### config.mk
export PLATFORM = asap7
export DESIGN_NAME = fifo_row_packer
export DESIGN_NICKNAME = d
export VERILOG_FILES = /design/src/rtl/fifo_row_packer_pkg.sv /design/src/rtl/fifo_row_packer.sv
export SDC_FILE = /design/constraint.sdc
export NUM_CORES = 1
export LEC_CHECK = 0
export BUFFER_PORTS_ARGS = -buffer_cell BUFx2_ASAP7_75t_R
export CAP_MARGIN = 20
export CORE_ASPECT_RATIO = 0.8
export CORE_MARGIN = 1
export CORE_UTILIZATION = 50
export CORNER = BC
export CTS_CLUSTER_SIZE = 40
export DETAILED_ROUTE_END_ITERATION = 10
export GPL_TIMING_DRIVEN = 1
export HOLD_SLACK_MARGIN = 12.0
export PLACE_DENSITY = 0.74
export SYNTH_ARGS = -nofsm -noshare
export SYNTH_HDL_FRONTEND = slang
export SYNTH_SLANG_ARGS = --single-unit
export TNS_END_PERCENT = 20
### constraint.sdc
# times in ps, capacitances in fF
create_clock -name clk -period 215 [get_ports clk]
set_input_delay 21.5 -clock clk [delete_from_list [all_inputs] [get_ports clk]]
set_output_delay 21.5 -clock clk [all_outputs]
set_load 1 [all_outputs]
### src/rtl/fifo_row_packer_pkg.sv
// Shared defaults for the EKF element-to-row packer: element width, covariance
// row/matrix dimensions and the valid/ready handshake helper.
package fifo_row_packer_pkg;

  localparam int DATA_LEN_DEF = 8;
  localparam int ROW_LEN_DEF  = 4;
  localparam int ROWS_DEF     = 4;
  localparam int CNT_W_DEF    = 3;
  localparam int ROW_W_DEF    = 2;

  function automatic logic hsFire(input logic valid, input logic ready);
    return valid && ready;
  endfunction

endpackage

### src/rtl/fifo_row_packer.sv
// Drains scalar elements from the datapath sync_fifo (1-cycle read latency),
// packs ROW_LEN of them per row word and hands rows downstream on valid/ready.
module fifo_row_packer
  import fifo_row_packer_pkg::*;
#(
  parameter int DATA_LEN = DATA_LEN_DEF,
  parameter int ROW_LEN  = ROW_LEN_DEF,
  parameter int ROWS     = ROWS_DEF,
  parameter int CNT_W    = CNT_W_DEF,
  parameter int ROW_W    = ROW_W_DEF
) (
  input  logic                         clk,
  input  logic                         sys_rst_n,
  input  logic                         clr,
  input  logic                         en,
  input  logic                         fifo_empty,
  input  logic [DATA_LEN-1:0]          fifo_data,
  output logic                         fifo_rd_en,
  output logic [DATA_LEN*ROW_LEN-1:0]  out_data,
  output logic                         out_valid,
  output logic                         out_last,
  input  logic                         out_ready,
  output logic [ROW_W-1:0]             row_idx,
  output logic                         busy
);

  localparam logic [CNT_W:0]   ROW_LEN_EXT = (CNT_W+1)'(ROW_LEN);
  localparam logic [CNT_W-1:0] ROW_FULL    = CNT_W'(ROW_LEN);
  localparam logic [ROW_W-1:0] LAST_ROW    = ROW_W'(ROWS - 1);

  logic [CNT_W-1:0]            r_elemCnt;
  logic                        r_pending;
  logic [DATA_LEN*ROW_LEN-1:0] r_pack;
  logic [ROW_W-1:0]            r_frameRow;
  logic [DATA_LEN*ROW_LEN-1:0] r_outData;
  logic                        r_outValid;
  logic                        r_outLast;
  logic [ROW_W-1:0]            r_rowIdx;

  logic [CNT_W:0] w_fill;
  logic           w_room;
  logic           w_rowFull;
  logic           w_xfer;
  logic           w_outFire;

  // Counting the in-flight read against the row keeps at most ROW_LEN
  // elements committed to the pack register at any time.
  assign w_fill    = {1'b0, r_elemCnt} + (CNT_W+1)'(r_pending);
  assign w_room    = (w_fill < ROW_LEN_EXT);
  assign w_rowFull = (r_elemCnt == ROW_FULL);
  assign w_xfer    = w_rowFull && (!r_outValid || out_ready);
  assign w_outFire = hsFire(r_outValid, out_ready);

  assign fifo_rd_en = en && !clr && !fifo_empty && (w_room || w_xfer);

  always_ff @(posedge clk or negedge sys_rst_n) begin
    if (!sys_rst_n) begin
      r_elemCnt <= '0;
      r_pending <= 1'b0;
    end else if (clr) begin
      r_elemCnt <= '0;
      r_pending <= 1'b0;
    end else begin
      r_pending <= fifo_rd_en;
      if (w_xfer)
        r_elemCnt <= '0;
      else if (r_pending)
        r_elemCnt <= r_elemCnt + CNT_W'(1);
    end
  end

  // A capture never coincides with a transfer: a full row implies no read in flight.
  always_ff @(posedge clk or negedge sys_rst_n) begin
    if (!sys_rst_n) begin
      r_pack <= '0;
    end else if (!clr && r_pending) begin
      for (int s = 0; s < ROW_LEN; s++) begin
        if (r_elemCnt == CNT_W'(s))
          r_pack[s*DATA_LEN +: DATA_LEN] <= fifo_data;
      end
    end
  end

  always_ff @(posedge clk or negedge sys_rst_n) begin
    if (!sys_rst_n) begin
      r_outData  <= '0;
      r_outValid <= 1'b0;
      r_outLast  <= 1'b0;
      r_rowIdx   <= '0;
      r_frameRow <= '0;
    end else if (clr) begin
      r_outValid <= 1'b0;
      r_outLast  <= 1'b0;
      r_rowIdx   <= '0;
      r_frameRow <= '0;
    end else if (w_xfer) begin
      r_outData  <= r_pack;
      r_outValid <= 1'b1;
      r_rowIdx   <= r_frameRow;
      r_outLast  <= (r_frameRow == LAST_ROW);
      r_frameRow <= (r_frameRow == LAST_ROW) ? '0 : r_frameRow + ROW_W'(1);
    end else if (w_outFire) begin
      r_outValid <= 1'b0;
    end
  end

  assign out_data  = r_outData;
  assign out_valid = r_outValid;
  assign out_last  = r_outLast;
  assign row_idx   = r_rowIdx;
  assign busy      = (r_elemCnt != '0) || r_pending || r_outValid;

endmodule

---- After elaboration in Yosys (flattened, before gate mapping) ----
Index checks and enable logic that the tools add are counted.
operators by class
  $add $sub $neg .......................... 3
  magnitude comparators ................... 1
  equality and inequality tests ........... 5
  muxes and demuxes ....................... 14
  bitwise logic cells ..................... 1
  reduce and logical (&&, ||, !) cells .... 23
operators by type and width
  kind                 count
  $mux 2               5
  $reduce_and 2->1     5
  $mux 3               3
  $reduce_bool 3->1    3
  $eq 3x2->1 const B   2
  $logic_and 1x1->1    6
  $mux 1               6
  $add 3x1->4          1
  $logic_or 1x1->1     4
  $lt 4x3->1 const B   1
  $add 3x1->3 const B  1
  $eq 3x1->1 const B   1
  $eq 3x3->1 const B   1
  $logic_not 1->1      3
  $logic_not 3->1      1
  $add 2x1->2 const B  1
  $eq 2x2->1 const B   1
  $reduce_bool 2->1    1
  $not 1->1            1
word-level totals
  register bits ........................... 74
  input port bits ......................... 14
  output and inout bits ................... 38
  word-level logic and storage cells ...... 58

---- Logic depth before layout (Yosys ltp) ----
  depth in word-level cells ............... 6
  gate-level depth with buffers ........... 7
  depth with buffers taken out ............ 4

---- Worst setup path before layout ----
Ideal clock, no wire load.
  kind .................................... register to register
  start ................................... register r_elemCnt[2]
  end ..................................... register r_pack[13]
  library setup time ...................... 14.6 ps
  arrival ................................. 160.3 ps
  required time ........................... 200.4 ps
  path slack .............................. 40.0 ps
  stages on the path, launching flop included .. 7
  path buffers ............................ 2
  clock period less this slack ............ 175.0 ps
  path through ............................ DFFASRHQNx1 INVx2 OR5x1 BUFx3 BUFx3 NAND2x1 OA21x2
on the way
  cells in the longest elaborated chain, start to end .. 2
ends and longest elaborated chain
  element                            RTL line               RTL
  start: declaration                 fifo_row_packer.sv:31  logic [CNT_W-1:0] r_elemCnt;
  start signal: assignment           fifo_row_packer.sv:68  r_elemCnt <= r_elemCnt + CNT_W'(1);
  $eq 3x1->1                         fifo_row_packer.sv:78  if (r_elemCnt == CNT_W'(s))
  $reduce_and 2->1 (no source line)  -
  end signal: indexed assignment     fifo_row_packer.sv:79  r_pack[s*DATA_LEN +: DATA_LEN] <= fifo_data;
  end: declaration                   fifo_row_packer.sv:33  logic [DATA_LEN*ROW_LEN-1:0] r_pack;
No other way between the ends.
A chain may end at the register's enable or synchronous reset.

---- Worst setup path after layout ----
  start ................................... register r_elemCnt[1]
  end ..................................... output port fifo_rd_en
on the way
  cells in the longest elaborated chain, start to end .. 4
  elaborated cells on any way between the ends .. 6
  classes of those cells .................. add/sub: 1; order compare: 1; eq/ne: 1; reduce/logical: 3
ends and longest elaborated chain
  element                                          RTL line                                      RTL
  $add 3x1->4 or $eq 3x3->1 (tied branches)        fifo_row_packer.sv:48, fifo_row_packer.sv:50
  $lt 4x3->1 or $logic_and 1x1->1 (tied branches)  fifo_row_packer.sv:49, fifo_row_packer.sv:51
  $logic_or 1x1->1 *                               fifo_row_packer.sv:54                         assign fifo_rd_en = en && !clr && !fifo_empty && (w_room || w_xfer);
  $logic_and 1x1->1 *                              fifo_row_packer.sv:54
  end: declaration                                 fifo_row_packer.sv:18                         output logic fifo_rd_en,
Mark *: on every way between the ends. The rest lies on a longest branch, timed or not.

==> flow_metrics.env <==
export IMPL_grt_pass1_vias=2863
export IMPL_die_y_um=10.75
export IMPL_core_um2=94.25
export IMPL_min_path_type="input port to asynchronous set/reset pin"
export IMPL_netlist_area_leader_share=0.5866
export IMPL_clk_latency_ps=47
export IMPL_rsz0062_at_grt="no"
export IMPL_p_sw_uw=267.1
export IMPL_start_kind="flop"
export IMPL_ys_ff_latch=74
export IMPL_crit_path_max_fanout=4
export IMPL_p_clk_frac=0.369
export IMPL_pin_count=52
export IMPL_intPower_uw=601.6
export IMPL_yosys_area_top_type="DFFASRHQNx1"
export IMPL_rrSetupSlack_ps=32
export IMPL_finalPower_uw=868.8
export IMPL_grt_pass1_wl_um=1320
export IMPL_diodes=0
export IMPL_clock_skew_ps=3.692
export IMPL_portBuffers=51
export IMPL_drt_wl_total_um=806
export IMPL_first_pass_iters=3
export IMPL_max_freq_mhz=4779
export IMPL_finalSetupViolCount=0
export IMPL_hold_viol=0
export IMPL_fin_cells=525
export IMPL_die_area_um2=139.0
export IMPL_period_share=0.9732
export IMPL_gp_congestion=0.5259
export IMPL_num_vias=3114
export IMPL_critical_path_class="flop to output port"
export IMPL_root_buffer="BUFx4"
export IMPL_clock_sinks=74
export IMPL_maxSlewViolCount=0
export IMPL_period_minus_slack_ps=209.2
export IMPL_cp_required_ps=194
export IMPL_route_detailed_drc=0
export IMPL_worst_pin_slew_ps=191.5
export IMPL_grt_total_usage=0.07486
export IMPL_yosys_warnings=1
export IMPL_ys_types=26
export IMPL_syn_area_um2=47.82
export IMPL_clockBufferDepth=2
export IMPL_drtIter0Drc=73
export IMPL_switching_share=0.3075
export IMPL_nNetsFinal=471
export IMPL_p_per_area_nw_per_um2=14600
export IMPL_area_delta_synth_final_pct=24.39
export IMPL_pwr_share_comb=0.137
export IMPL_clk_pin_slew_ps=19
export IMPL_via_per_inst=5.931
export IMPL_synth_cells=295
export IMPL_place_worst_setup_slack_ps=39.12
export IMPL_dp_cells=475
export IMPL_synth_area_leaders="DFFASRHQNx1 59%, OA21x2 14%, NAND2x1 12%"
export IMPL_critPathCaptureType="output port"
export IMPL_floorplan_initialDensity=0.5074
export IMPL_row_count=32
export IMPL_outcome="completed"
export IMPL_grt_max_degree=75
export IMPL_max_cap_violations=0
export IMPL_htreeDepth=3
export IMPL_setup_tns_ps=0
export IMPL_seqPwrFrac=0.494
export IMPL_layout_drive_gt1_share=0.4056
export IMPL_dieWidth_um=12.93
export IMPL_tritoncts="built"
export IMPL_critPathArrivalTime_ps=188
export IMPL_synth_avg_cell_area_um2=0.1621
export IMPL_seq_area_frac_synth=0.5866
export IMPL_wl_per_cell_um=1.535
export IMPL_max_slew_margin=0.4015
export IMPL_overflow=0
export IMPL_cts_made_buffers=9
export IMPL_irDropWorstVdd_uv=5473
export IMPL_power_static_leakage_nw=30.86
export IMPL_hpwl_um=529.7
export IMPL_setup_ws_ps=5.752
export IMPL_ant_nets=0
==> worst paths after layout <==
check	from	end	depth (start not counted)
worst max-delay path	r_elemCnt[1]$_DFFE_PN0P_	fifo_rd_en	5
worst min-delay path	sys_rst_n	out_data[24]$_DFFE_PN0P_	4
worst max register to register	r_elemCnt[1]$_DFFE_PN0P_	out_data[22]$_DFFE_PN0P_	5
worst min register to register	r_pack[4]$_DFFE_PN0P_	out_data[4]$_DFFE_PN0P_	2
max in group asynchronous	sys_rst_n	out_data[1]$_DFFE_PN0P_	4
min in group clk	fifo_data[5]	r_pack[5]$_DFFE_PN0P_	4
==> repair_timing <==
| item | 4_1_cts | 5_1_grt |
|---|---|---|
| setup endpoints to repair | 1 | 1 |
| hold buffers | 28 | 0 |
| resized for setup | 1 | 0 |
| hold endpoints to repair | 109 | 0 |
| pin swaps | 0 | 2 |
| setup buffers | 2 | 5 |
==> metal layers <==
| metal | vias up | GRT usage | wire (µm) |
|---|---|---|---|
| M1 | 1174 | - | - |
| M2 | 1726 | 0.1677 | 308 |
| M3 | 177 | 0.1436 | 384 |
| M4 | 37 | 0.03559 | 82 |
| M5 | 0 | 0.02331 | 30 |
| M6 | 0 | 0 | 0 |
| M7 | - | 0 | 0 |
==> registers in the layout, indices dropped and copies added, names as in the netlist <==
signal,count
out_data,32
out_last,1
out_valid,1
r_elemCnt,3
r_frameRow,2
r_pack,32
r_pending,1
row_idx,2
==> worst max-delay path, stage by stage, from the launching register on <==
cell and delay [ps]:
DFFASRHQNx1 44, OA211x2 34, AND2x4 17, AO21x1 17, AND4x1 14, BUFx2 14
==> power groups by stage <==
stage	Clock, mW	Combinational (mW)	Sequential (mW)
finish	0.321	0.119	0.429
global route	0.337	0.125	0.430
CTS	0.325	0.117	0.429
detailed placement	0	0.105	0.439
global placement	0	0.105	0.439
floorplan	0	0.0799	0.435
==> cell type report <==
class | count | area, µm²
Multi-Input combinational cell | 160 | 15.56
Clock inverter | 4 | 0.3353
Timing Repair Buffer | 96 | 7.421
Tie cell | 74 | 3.237
Inverter | 42 | 1.852
Tap cell | 64 | 1.866
Fill cell | 493 | 34.76
Clock buffer | 11 | 1.166
Sequential cell | 74 | 28.05
==> Yosys cell counts <==
library cell	n
OA21x2	66
AND2x2	3
AO21x1	1
OAI22x1	1
TIEHIx1	1
OAI21x1	1
OR3x1	1
INVx2	1
AND3x2	1
BUFx2	1
BUFx3	10
INVx1	41
BUFx4f	2
NOR2x1	2
AND5x1	1
AND3x1	4
XOR2x2	2
OR5x1	3
XNOR2x2	1
BUFx12f	4
OA211x2	2
DFFASRHQNx1	74
BUFx6f	1
OR4x1	2
NAND2x1	68
AND4x1	1
==> stage by stage <==
step                hold WS, ps  instance area, µm²  utilization
floorplan                 4.597               51.02            -
global placement          35.32               55.27       0.5865
detailed placement        35.36               55.27       0.5865
CTS                       15.97               59.05       0.6265
global route              15.36               59.49       0.6312
finish                   0.7367               59.49       0.6312
==> placed cells by master, fill, tap and decap left out <==
master and n:
AND2x2 2, AND2x4 1, AND3x1 4, AND3x2 1, AND4x1 1, AND5x1 1
AO21x1 1, BUFx2 80, BUFx3 14, BUFx4 9, BUFx6f 3, BUFx8 1
DFFASRHQNx1 74, INVx1 41, INVx2 1, INVx3 2, INVx4 1, INVx5 1
NAND2x1 68, NOR2x1 2, OA211x2 2, OA21x2 66, OAI21x1 1, OAI22x1 1
OR3x1 1, OR4x1 2, OR5x1 3, TIEHIx1 74, XNOR2x2 1, XOR2x2 2
==> logic make-up (layout without fill, tap and decap cells) <==
| logic type | after synthesis | count (layout) | synth area share |
|---|---|---|---|
| buffers and inverters | 60 | 153 | 0.08841 |
| and+or+nand+nor | 86 | 86 | 0.1610 |
| DFF | 74 | 74 | 0.5866 |
| AOI/OAI and AO/OA | 71 | 71 | 0.1530 |
| other | 1 | 74 | 0.0009146 |
| xor gates and xnor gates | 3 | 3 | 0.01006 |
No activity file was read; power rests on OpenSTA's default activity.
